File: src/rtl/alu_bist.sv
// -----------------------------------------------------------------------------
// alu_bist : built-in self-test controller for the RV32I ALU.
//
// Drives op1/op2/ALUop into the ALU, samples the combinational ALUresult one
// cycle later and compares it against an internal reference model. Each run
// sweeps ALUop 0..NUM_OPS-1 with NUM_VECTORS vectors per op. Vector 0 of every
// op is a fixed sign/shift corner case. The remaining vectors come from a
// 32-bit Galois LFSR.
//
// Ports
//   clk        in   1   system clock, rising edge
//   rst_n      in   1   asynchronous active-low reset
//   start      in   1   one-cycle pulse that begins a run (ignored while busy)
//   op1        out  32  operand A to ALU
//   op2        out  32  operand B to ALU
//   ALUop      out  4   operation code to ALU
//   ALUresult  in   32  combinational ALU output
//   busy       out  1   high from the cycle after start until done asserts
//   done       out  1   run complete; held until next start or reset
//   pass       out  1   valid with done; 1 when no mismatch was seen
//   fail_count out  8   mismatch count, saturating at 255
//   fail_op    out  4   ALUop of the first mismatch
//   fail_idx   out  8   vector index of the first mismatch
// -----------------------------------------------------------------------------
module alu_bist #(
  parameter int          NUM_VECTORS = 16,
  parameter logic [31:0] SEED        = 32'h1ACE_B00C,
  parameter int          NUM_OPS     = 10
) (
  input  logic        clk,
  input  logic        rst_n,
  input  logic        start,
  output logic [31:0] op1,
  output logic [31:0] op2,
  output logic [3:0]  ALUop,
  input  logic [31:0] ALUresult,
  output logic        busy,
  output logic        done,
  output logic        pass,
  output logic [7:0]  fail_count,
  output logic [3:0]  fail_op,
  output logic [7:0]  fail_idx
);

  typedef enum logic [1:0] {
    IDLE  = 2'd0,
    APPLY = 2'd1,
    CHECK = 2'd2,
    DONE  = 2'd3
  } state_t;

  localparam logic [7:0]  LAST_VEC   = 8'(NUM_VECTORS - 1);
  localparam logic [3:0]  LAST_OP    = 4'(NUM_OPS - 1);
  localparam logic [31:0] CORNER_A   = 32'h8000_0000;
  localparam logic [31:0] CORNER_B   = 32'hFFFF_FFFF;
  localparam logic [31:0] LFSR_TAPS  = 32'h8020_0003;
  localparam logic [31:0] OP2_MASK   = 32'hA5A5_A5A5;

  // One step of the right-shifting Galois LFSR.
  function automatic logic [31:0] lfsr_step(input logic [31:0] cur);
    logic [31:0] nxt;
    nxt = {1'b0, cur[31:1]};
    if (cur[0]) begin
      nxt = nxt ^ LFSR_TAPS;
    end else begin
      nxt = nxt;
    end
    return nxt;
  endfunction

  // Reference ALU using the codebase opcode map.
  function automatic logic [31:0] alu_ref(input logic [31:0] a,
                                          input logic [31:0] b,
                                          input logic [3:0]  op);
    logic [31:0] r;
    case (op)
      4'd0:    r = a + b;
      4'd1:    r = a - b;
      4'd2:    r = a << b[4:0];
      4'd3:    r = {31'd0, ($signed(a) < $signed(b))};
      4'd4:    r = {31'd0, (a < b)};
      4'd5:    r = a ^ b;
      4'd6:    r = a >> b[4:0];
      4'd7:    r = $unsigned($signed(a) >>> b[4:0]);
      4'd8:    r = a | b;
      4'd9:    r = a & b;
      default: r = 32'd0;
    endcase
    return r;
  endfunction

  state_t      state_r;
  state_t      state_s;
  logic [31:0] lfsr_r;
  logic [3:0]  opidx_r;
  logic [7:0]  vidx_r;
  logic        first_fail_r;
  logic [31:0] op1_r;
  logic [31:0] op2_r;
  logic [3:0]  aluop_r;
  logic        busy_r;
  logic        done_r;
  logic        pass_r;
  logic [7:0]  fail_count_r;
  logic [3:0]  fail_op_r;
  logic [7:0]  fail_idx_r;

  logic        start_run_s;
  logic        last_vec_s;
  logic        last_op_s;
  logic [31:0] expected_s;
  logic        mismatch_s;

  // A run may only begin from IDLE or DONE; start is ignored mid-run.
  assign start_run_s = start && ((state_r == IDLE) || (state_r == DONE));
  assign last_vec_s  = (vidx_r == LAST_VEC);
  assign last_op_s   = (opidx_r == LAST_OP);
  assign expected_s  = alu_ref(op1_r, op2_r, aluop_r);
  assign mismatch_s  = (ALUresult != expected_s);

  // FSM state register.
  always_ff @(posedge clk or negedge rst_n) begin
    if (!rst_n) begin
      state_r <= IDLE;
    end else begin
      state_r <= state_s;
    end
  end

  // FSM next-state logic.
  always_comb begin
    state_s = state_r;
    case (state_r)
      IDLE: begin
        if (start) begin
          state_s = APPLY;
        end else begin
          state_s = IDLE;
        end
      end
      APPLY: state_s = CHECK;
      CHECK: begin
        if (last_vec_s && last_op_s) begin
          state_s = DONE;
        end else begin
          state_s = APPLY;
        end
      end
      DONE: begin
        if (start) begin
          state_s = APPLY;
        end else begin
          state_s = DONE;
        end
      end
      default: state_s = IDLE;
    endcase
  end

  // Stimulus generation, result checking and result registers.
  always_ff @(posedge clk or negedge rst_n) begin
    if (!rst_n) begin
      lfsr_r       <= SEED;
      opidx_r      <= 4'd0;
      vidx_r       <= 8'd0;
      first_fail_r <= 1'b0;
      op1_r        <= 32'd0;
      op2_r        <= 32'd0;
      aluop_r      <= 4'd0;
      busy_r       <= 1'b0;
      done_r       <= 1'b0;
      pass_r       <= 1'b0;
      fail_count_r <= 8'd0;
      fail_op_r    <= 4'd0;
      fail_idx_r   <= 8'd0;
    end else if (start_run_s) begin
      lfsr_r       <= SEED;
      opidx_r      <= 4'd0;
      vidx_r       <= 8'd0;
      first_fail_r <= 1'b0;
      busy_r       <= 1'b1;
      done_r       <= 1'b0;
      pass_r       <= 1'b0;
      fail_count_r <= 8'd0;
      fail_op_r    <= 4'd0;
      fail_idx_r   <= 8'd0;
    end else begin
      case (state_r)
        APPLY: begin
          aluop_r <= opidx_r;
          if (vidx_r == 8'd0) begin
            op1_r <= CORNER_A;
            op2_r <= CORNER_B;
          end else begin
            op1_r <= lfsr_r;
            op2_r <= {lfsr_r[15:0], lfsr_r[31:16]} ^ OP2_MASK;
          end
        end
        CHECK: begin
          if (mismatch_s) begin
            if (fail_count_r != 8'hFF) begin
              fail_count_r <= fail_count_r + 8'd1;
            end
            if (!first_fail_r) begin
              first_fail_r <= 1'b1;
              fail_op_r    <= aluop_r;
              fail_idx_r   <= vidx_r;
            end
          end
          // LFSR steps on every check, corner vectors included.
          lfsr_r <= lfsr_step(lfsr_r);
          if (last_vec_s) begin
            vidx_r  <= 8'd0;
            opidx_r <= opidx_r + 4'd1;
          end else begin
            vidx_r  <= vidx_r + 8'd1;
          end
        end
        DONE: begin
          // Results publish one cycle after entering DONE.
          busy_r <= 1'b0;
          done_r <= 1'b1;
          pass_r <= (fail_count_r == 8'd0);
        end
        default: begin
          busy_r <= busy_r;
        end
      endcase
    end
  end

  assign op1        = op1_r;
  assign op2        = op2_r;
  assign ALUop      = aluop_r;
  assign busy       = busy_r;
  assign done       = done_r;
  assign pass       = pass_r;
  assign fail_count = fail_count_r;
  assign fail_op    = fail_op_r;
  assign fail_idx   = fail_idx_r;

endmodule
File: config.mk
export PLATFORM = asap7
export DESIGN_NAME = alu_bist
export DESIGN_NICKNAME = d
export VERILOG_FILES = /design/src/rtl/alu_bist.sv
export SDC_FILE = /design/constraint.sdc
export NUM_CORES = 1
export LEC_CHECK = 0
export CORE_ASPECT_RATIO = 1.25
export CORE_UTILIZATION = 70
export CORNER = TC
export DETAILED_ROUTE_END_ITERATION = 7
export DONT_BUFFER_PORTS = 1
export GPL_TIMING_DRIVEN = 0
export PLACE_DENSITY = 0.95
export SLEW_MARGIN = 40
export SYNTH_ARGS = -nofsm -noshare
export SYNTH_HDL_FRONTEND = slang
export SYNTH_SLANG_ARGS = --single-unit
export TNS_END_PERCENT = 1
File: constraint.sdc
# times in ps, capacitances in fF
create_clock -name clk -period 1850 [get_ports clk]
set_input_delay 92.5 -clock clk [delete_from_list [all_inputs] [get_ports clk]]
set_output_delay 92.5 -clock clk [all_outputs]
set_load 0.5 [all_outputs]
* Word-level counts from Yosys, hierarchy flattened
Cells that the tools add are included.
** Storage, ports and cells
- Word-level logic and storage cells :: 101
- Register bits :: 138
- Bits of input ports :: 35
** Cells by class
- Equal/unequal tests :: 17
- Add/sub/neg operators :: 5
- Reduce and logical (&&, ||, !) cells :: 17
- Mux-type cells :: 37
- Shifts and indexed selects :: 3
- Order comparisons :: 2
- Bitwise operators :: 6
** Operators by type and width (number)
- 32-bit one-hot mux with 10 select lines :: 1
- 32-bit two-way mux :: 5
- 8-bit two-way mux :: 11
- 32-bit < comparator :: 2
- 32-bit adder :: 1
- 32-bit AND :: 1
- 32-bit != test :: 1
- 32-bit bitwise OR :: 1
- 32-bit by 5-bit left shift with 32-bit output :: 1
- 32-bit by 5-bit >> shifter with 32-bit output :: 1
- 32-bit by 5-bit >>> shifter with 32-bit output :: 1
- 32-bit subtractor :: 1
- 32-bit bitwise XOR :: 1
- 4-bit two-way mux :: 7
- 8-bit by 1-bit adder with 8-bit output (second input constant) :: 2
- 4-bit by 3-bit == test with 1-bit output (second input constant) :: 4
- 8-bit logical NOT :: 2
- 16-bit NOT :: 1
- 4-bit == test (second input constant) :: 3
- 1-bit two-way mux :: 10
- 2-bit nonzero test :: 5
- 4-bit by 2-bit == test with 1-bit output (second input constant) :: 2
- 8-bit by 4-bit == test with 1-bit output (second input constant) :: 1
- 8-bit != test (second input constant) :: 1
- 15 further kinds :: 21

* Longest topological paths before layout
Gate-level depths: netlist (run 1).
- Depth in word-level cells :: 6
- Depth in mapped cells :: 23
- Depth with buffers taken out :: 20

* Least setup slack after synthesis (run 1)
Ideal clock, no wire load.
- Kind :: reg2reg
- Start point :: register op2_r[1] (netlist: op2[1])
- End point :: register fail_count_r[4] (netlist: fail_count[4])
- Clock period less this slack :: 715.1 ps
- Cell stages (with the launch flop) :: 21
- Library setup time :: 21.6 ps
- Data arrival time :: 693.6 ps
- Setup slack :: 1134.9 ps
- Data required time :: 1828.4 ps
- Cell sequence :: DFFASRHQNx1 > BUFx2 > OA211x2 > OR3x1 > AO211x2 > AO31x2 > AO211x2 > AO21x1 > OA21x2 > AO21x1 > FAx1 > OA211x2 > OA211x2 > OA211x2 > XNOR2x2 > OR4x1 > OR4x1 > OA31x2 > BUFx6f > NAND3x1 > AO32x1
** On the way
- Cells in the longest elaborated chain, start to end :: 5
- Elaborated cells on any way between the ends :: 14
** Ends and longest elaborated chain
- from (decl) :: RTL line 99 : logic [31:0] op2_r;
- from (signal assigned) :: RTL line 196 : op2_r <= {lfsr_r[15:0], lfsr_r[31:16]} ^ OP2_MASK;
- 32-bit subtractor, or another cell as far along :: RTL line 78 : 4'd1: r = a - b;
- 32-bit one-hot mux with 10 select lines (*) :: RTL line 76 : case (op)
- 32-bit != test (*) :: RTL line 119 : assign mismatch_s = (ALUresult != expected_s);
- 2-bit nonzero test (no source line) (*)
- 3-bit AND reduction (no source line) (*)
- to (signal assigned) :: RTL line 202 : fail_count_r <= fail_count_r + 8'd1;
- to (decl) :: RTL line 104 : logic [7:0] fail_count_r;
Every way passes the cells marked *; elsewhere a longest branch is shown, timed or not.
A chain may end at the register's enable or synchronous reset.

* Worst setup path in the final report (run 1)
- Start point :: register op2_r[1] (netlist: op2[1])
- End point :: register fail_idx_r[3] (netlist: fail_idx[3])
** On the way
- Cells in the longest elaborated chain, start to end :: 5
- Elaborated cells on any way between the ends :: 14
** Ends and longest elaborated chain
- 32-bit subtractor, or another cell as far along :: RTL line 78
- 32-bit one-hot mux with 10 select lines (*) :: RTL line 76
- 32-bit != test (*) :: RTL line 119
- 2-bit nonzero test (no source line) (*)
- 3-bit AND reduction (no source line) (*)
- to (signal assigned) :: RTL line 207 : fail_idx_r <= vidx_r;
- to (decl) :: RTL line 106 : logic [7:0] fail_idx_r;
Marked as above.

==> flow_metrics.py, run 1 <==
metrics = {
    "global_route": {
        "overflow": 0,
        "grt_pass1_vias": 21100,
        "grt_max_degree": 126,
        "grt_use_total_pct": 24.1,
        "grt_pass1_wl_mm": 12.8,
    },
    "sta": {
        "worst_pin_slew_ps": 111,
        "max_slew_margin_pct": 65.4,
        "fin_tns_setup_ps": 0,
        "worst_hold_slack_ps": 15.8,
        "rsz0062_at_grt": "false",
        "layout_min_cycle_time_ps": 870,
        "period_share_pct": 47.0,
        "skew_ps": 6.66,
        "finalHoldViolations": 0,
        "maxSlewViolCount": 0,
        "max_freq_mhz": 1150,
        "finalSetupViolations": 0,
    },
    "clocking": {
        "cts_tree": "done",
        "htree_levels": 4,
        "path_clk_slew_ps": 16,
        "cts_buffers": 17,
        "cts.sinks": 138,
        "cts_max_path_buffers": 2,
        "worstSkewPairLatency_ps": 87,
        "cts_root_buffer": "BUFx4",
    },
    "final_layout": {
        "drive_gt1_share_pct": 38.6,
        "num_antenna_cells": 0,
        "syn_to_final_growth_pct": 6.75,
        "final_net_count": 2236,
        "fillers": 1661,
    },
    "drt": {
        "routedWlPerCell_um": 3.85,
        "vias": 24600,
        "drtIter0Drc": 915,
        "ant_nets": 0,
        "drcViolationCount": 0,
        "vias_per_cell": 10.4,
        "finalWirelength_mm": 9.12,
        "drtPass1Iterations": 6,
    },
    "critical_path": {
        "cp-start-kind": "flip-flop",
        "cp.arrival_ps": 936,
        "worstPathMaxFanout": 12,
        "critPathKind": "flip-flop to flip-flop",
        "critPathCaptureType": "flip-flop",
        "required_ps": 1916,
    },
    "status": {
        "status": "complete, no violations",
    },
    "synthesis": {
        "yosysTopAreaCell": "DFFASRHQNx1",
        "synth_common_cells": "AO21x1, BUFx2, DFFASRHQNx1",
        "synthTopCellsByArea": "DFFASRHQNx1, AO21x1, OA211x2",
        "synth_area_sq_um": 253,
        "synth_most_common_cell": "AO21x1",
        "yosysWarnings": 1,
        "syn_avg_cell_area_sq_um": 0.124,
        "synth.ff_latch_count": 138,
        "synth-seq-area-share_pct": 20.6,
        "postSynthCellCount": 2037,
        "async_flop_share_pct": 100,
        "yosysUniqueCellTypes": 51,
        "synth_top_area_share_pct": 20.6,
        "synth_ff_type": "DFFASRHQNx1",
    },
    "power": {
        "power_frac_clock_pct": 55.5,
        "pwr-share-comb_pct": 4.3,
        "p_leak_nw": 298,
        "swShare_pct": 27.1,
        "power_density_nw_per_um2": 583,
        "internal_power_mw": 0.115,
        "seqPwrFrac_pct": 40.1,
        "max-vdd-ir-drop_v": 0.000618,
        "power.switching_mw": 0.0427,
    },
    "place": {
        "dpl.hpwl_mm": 7.25,
        "gp_congestion": 0.826,
        "portBuffers": 0,
    },
    "die": {
        "die-area_sq_um": 443,
        "die_h_um": 23.3,
        "ios": 126,
        "rows": 78,
        "coreArea_sq_um": 357,
        "dieWidth_um": 19.0,
        "initial_core_util_pct": 70.9,
    },
    "hold_path": {
        "hp-class": "input pin to asynchronous set/reset pin",
    },
    "job": {
        "max-cap-violations": 0,
    },
}
## layout by cell type, fill, tap and decap left out, drive strengths merged, types with 87 or more instances in the layout
cell type,Yosys,final
NAND2,101,101
OR3,87,87
DFFASRHQN,138,138
TIEHI,1,138
INV,128,138
AO21,171,171
AND2,123,123
OA21,120,120
BUF,186,212
OA211,118,118
## worst max-delay path, stage by stage (launching register included)
cell,delay (ps)
DFFASRHQNx1,90
INVx3,29
BUFx2,42
BUFx3,39
BUFx2,51
FAx1,45
MAJx2,41
OA21x2,27
OA211x2,32
OAI21x1,15
OA211x2,28
AND4x1,39
XNOR2x2,38
OR5x1,52
OR4x1,44
OR4x1,45
OR4x1,57
OA31x2,37
OAI22x1,26
BUFx3,34
AO21x1,24
## final timing paths
path,start,endpoint,slack (ps),cells after the start
min,rst_n,fail_idx[5],16,2
max,op2[1],fail_idx[3],980,20
max reg2reg,op2[1],fail_idx[3],980,20
max in group asynchronous,rst_n,op1[22],1680,4
min reg2reg,lfsr_r[8],op1[8],68,1
min in group clk,start,state_r[1],26,2
## state kept, by name (all words and copies together) (netlist names), 2 cells and up
| name | cells |
|---|---|
| ALUop | 4 |
| fail_idx | 8 |
| state_r | 2 |
| vidx_r | 8 |
| opidx_r | 4 |
| op2 | 32 |
| fail_op | 4 |
| lfsr_r | 32 |
| op1 | 32 |
| fail_count | 8 |
## kinds of logic after synthesis
logic type      after synthesis  synth area share (%)
other cells                   1                0.0173
fa+ha+maj                    40                  2.16
xor+xnor                    110                  7.00
compound gates              829                  39.8
simple gates                605                  22.3
flops                       138                  20.6
buf+inv                     314                  8.03
## final cells by class
class / instances / area (sq um) / area share, %
buffer: 186 / 14.5 / 5.37
clock buffer: 21 / 4.16 / 1.54
clock inverter: 11 / 1.21 / 0.447
inverter: 128 / 5.80 / 2.15
multi-input combinational: 1584 / 181 / 66.8
sequential: 138 / 52.3 / 19.3
tap: 156 / 4.55 / 1.68
tie: 138 / 6.04 / 2.23
timing repair buffer: 5 / 1.20 / 0.442
## power by group through the flow
stage / Sequential, mW / Clock (mW) / Combinational (mW)
6_report: 0.0633 / 0.0876 / 0.00684
5_1_grt: 0.0633 / 0.0899 / 0.00718
4_1_cts: 0.0634 / 0.0869 / 0.00590
3_5_place_dp: 0.0648 / 0 / 0.00406
3_3_place_gp: 0.0648 / 0 / 0.00403
2_1_floorplan: 0.0648 / 0 / 0.00389
## per-stage QoR
stage	setup WS, ps	std cells	area [sq um]	util [%]	power (mW)
after floorplan	1135	2174	259	-	0.0687
after global placement	1014	2330	264	73.9	0.0688
after detailed placement	1005	2330	264	73.9	0.0689
after CTS	1001	2364	270	75.5	0.156
after global routing	982	2367	270	75.7	0.160
final	980	2367	270	75.7	0.158
## per-layer routing
layer | track usage, % | vias up | wire length [um]
M7 | 0.855 | - | 37
M6 | 0.378 | 12 | 53
M5 | 17.0 | 67 | 1120
M4 | 12.3 | 869 | 1850
M3 | 47.9 | 3567 | 4100
M2 | 41.6 | 12300 | 1950
M1 | - | 7809 | -
## what timing repair did
action,4_1_cts,5_1_grt
endpoints found under the hold margin,125,8
setup endpoints to repair,0,0
setup buffers,0,0
hold buffers,2,1
(Power assumes the default switching activity.)
==> run 2: changes to the inputs <==
Settings changed: CORE_UTILIZATION 70 to 65, PLACE_DENSITY 0.95 to 0.91.
Clock period 1850 ps to 820 ps, I/O delays scaled along.
==> flow_metrics.py, run 2 (synthesis results as in run 1) <==
metrics = {
    "sta": {
        "worst_pin_slew_ps": 119,
        "finalHoldViolations": 0,
        "layout_min_cycle_time_ps": 823,
        "skew_ps": 10.4,
        "maxSlewViolCount": 0,
        "period_share_pct": 100,
        "max_freq_mhz": 1210,
        "fin_tns_setup_ps": -17.4,
        "worst_hold_slack_ps": 2.51,
        "finalWorstSetupSlack_ps": -3.27,
        "max_slew_margin_pct": 62.7,
        "finalSetupViolations": 10,
    },
    "critical_path": {
        "required_ps": 875,
        "worstPathMaxFanout": 10,
        "critPathCaptureType": "flip-flop",
        "cp.arrival_ps": 878,
        "critPathKind": "flip-flop to flip-flop",
        "cp-start-kind": "flip-flop",
    },
    "drt": {
        "drcViolationCount": 0,
        "drtPass1Iterations": 7,
        "drt-m2-wl_mm": 1.98,
        "m3WireLength_mm": 4.20,
        "finalWirelength_mm": 9.09,
        "vias": 24500,
        "ant_nets": 0,
        "routedWlPerCell_um": 3.83,
        "drtIter0Drc": 1049,
        "vias_per_cell": 10.3,
        "m4WireLength_mm": 1.82,
    },
    "die": {
        "coreArea_sq_um": 385,
        "die_h_um": 24.1,
        "ios": 126,
        "rows": 81,
        "initial_core_util_pct": 65.8,
        "die-area_sq_um": 473,
        "dieWidth_um": 19.7,
    },
    "final_layout": {
        "register_area_sq_um": 52.3,
        "drive_gt1_share_pct": 39.0,
        "num_antenna_cells": 0,
        "fin_util_pct": 71.0,
        "final_net_count": 2241,
        "final_common_cell": "AO21x1",
        "fillers": 1783,
        "final_area_sq_um": 273,
        "multi_input_area_sq_um": 181,
        "syn_to_final_growth_pct": 7.84,
        "final_cell_mix": "AO21x1, BUFx2, DFFASRHQNx1, TIEHIx1, AND2x2",
    },
    "clocking": {
        "cts_max_path_buffers": 2,
        "cts_buffers": 17,
        "htree_levels": 4,
        "cts.sinks": 138,
        "cts_tree": "done",
        "cts_root_buffer": "BUFx8",
        "worstSkewPairLatency_ps": 82,
        "path_clk_slew_ps": 13,
    },
    "place": {
        "postPlaceCellArea_sq_um": 264,
        "gp_congestion": 0.810,
        "portBuffers": 0,
        "dpl.hpwl_mm": 7.26,
    },
    "status": {
        "failed_checks": "negative setup slack",
        "status": "complete, but fails checks",
    },
    "power": {
        "power_density_nw_per_um2": 1550,
        "p_leak_nw": 304,
        "power_mw": 0.425,
        "max-vdd-ir-drop_v": 0.00275,
    },
    "hold_path": {
        "hp-class": "input pin to asynchronous set/reset pin",
    },
    "job": {
        "max-cap-violations": 0,
    },
    "global_route": {
        "grt_pass1_wl_mm": 12.7,
        "grt_use_total_pct": 22.3,
        "grt_max_degree": 139,
        "overflow": 0,
        "grt_pass1_vias": 21000,
    },
}
-- run 2: cell types whose count changed in the layout (fill, tap and decap cells not counted), sizes merged --
| cell | delta |
|---|---|
| BUF | +12 |
| CKINVDC | -1 |
| INV | -7 |
-- run 2: what timing repair did --
item | in CTS | in global routing
hold endpoints to repair | 144 | 41
gates cloned | 0 | 0
hold buffers | 3 | 1
endpoints found under the setup margin | 19 | 16
setup buffers | 2 | 7
pin swaps | 1 | 4
-- run 2: layout make-up --
type | count | area share, %
Multi-Input combinational cell | 1584 | 66.1
Sequential cell | 138 | 19.1
Buffer | 181 | 5.25
Clock buffer | 28 | 2.59
Tie cell | 138 | 2.21
Inverter | 128 | 2.16
Tap cell | 162 | 1.73
Timing Repair Buffer | 15 | 0.710
Clock inverter | 3 | 0.0907
-- run 2: through the flow --
| step | setup WS [ps] | std cells |
|---|---|---|
| 6_report | -3.27 | 2377 |
| 4_1_cts | 0.445 | 2371 |
| 5_1_grt | -1.82 | 2377 |
| 3_5_place_dp | -26.1 | 2336 |
| 2_1_floorplan | 105 | 2174 |
| 3_3_place_gp | -19.5 | 2336 |
-- run 2: power breakdown --
group / leakage, nW / switching, mW / internal [mW]
registers: 24.6 / 0.00000000932 / 0.143
clock network: 11.2 / 0.0863 / 0.180
logic: 268 / 0.0103 / 0.00454
total: 304 / 0.0967 / 0.328
-- run 2: worst paths after layout --
kind,startpoint,endpoint,slack [ps],cells after the start
max in group asynchronous,rst_n,lfsr_r[28],667,5
worst max register to register,op1[8],fail_idx[1],-3,20
worst max-delay path,op1[8],fail_idx[1],-3,20
worst min-delay path,rst_n,fail_idx[4],3,3
min in group clk,start,state_r[1],9,3
worst min register to register,lfsr_r[7],op1[7],66,1
-- run 2: metal layers --
layer	share of wire (%)	GRT usage, %	vias up
M4	20	10.1	803
M5	11	14.9	71
M3	46	43.9	3538
M1	-	-	7816
M2	22	40.3	12200
M7	0.59	1.18	-
M6	0.45	0.288	23
-- run 2: worst max-delay path, cell delays in order, from the launching register on --
cell	delay, ps
DFFASRHQNx1	83
BUFx2	54
NAND2x1	27
AO22x1	39
OA211x2	40
AO31x2	24
AO211x2	27
AO21x1	27
OA21x2	27
AO21x1	35
FAx1	60
OA211x2	41
OA211x2	37
OA211x2	36
XNOR2x2	26
OR4x1	38
OR4x1	48
OA31x2	37
OAI22x1	25
BUFx3	34
AO21x1	24
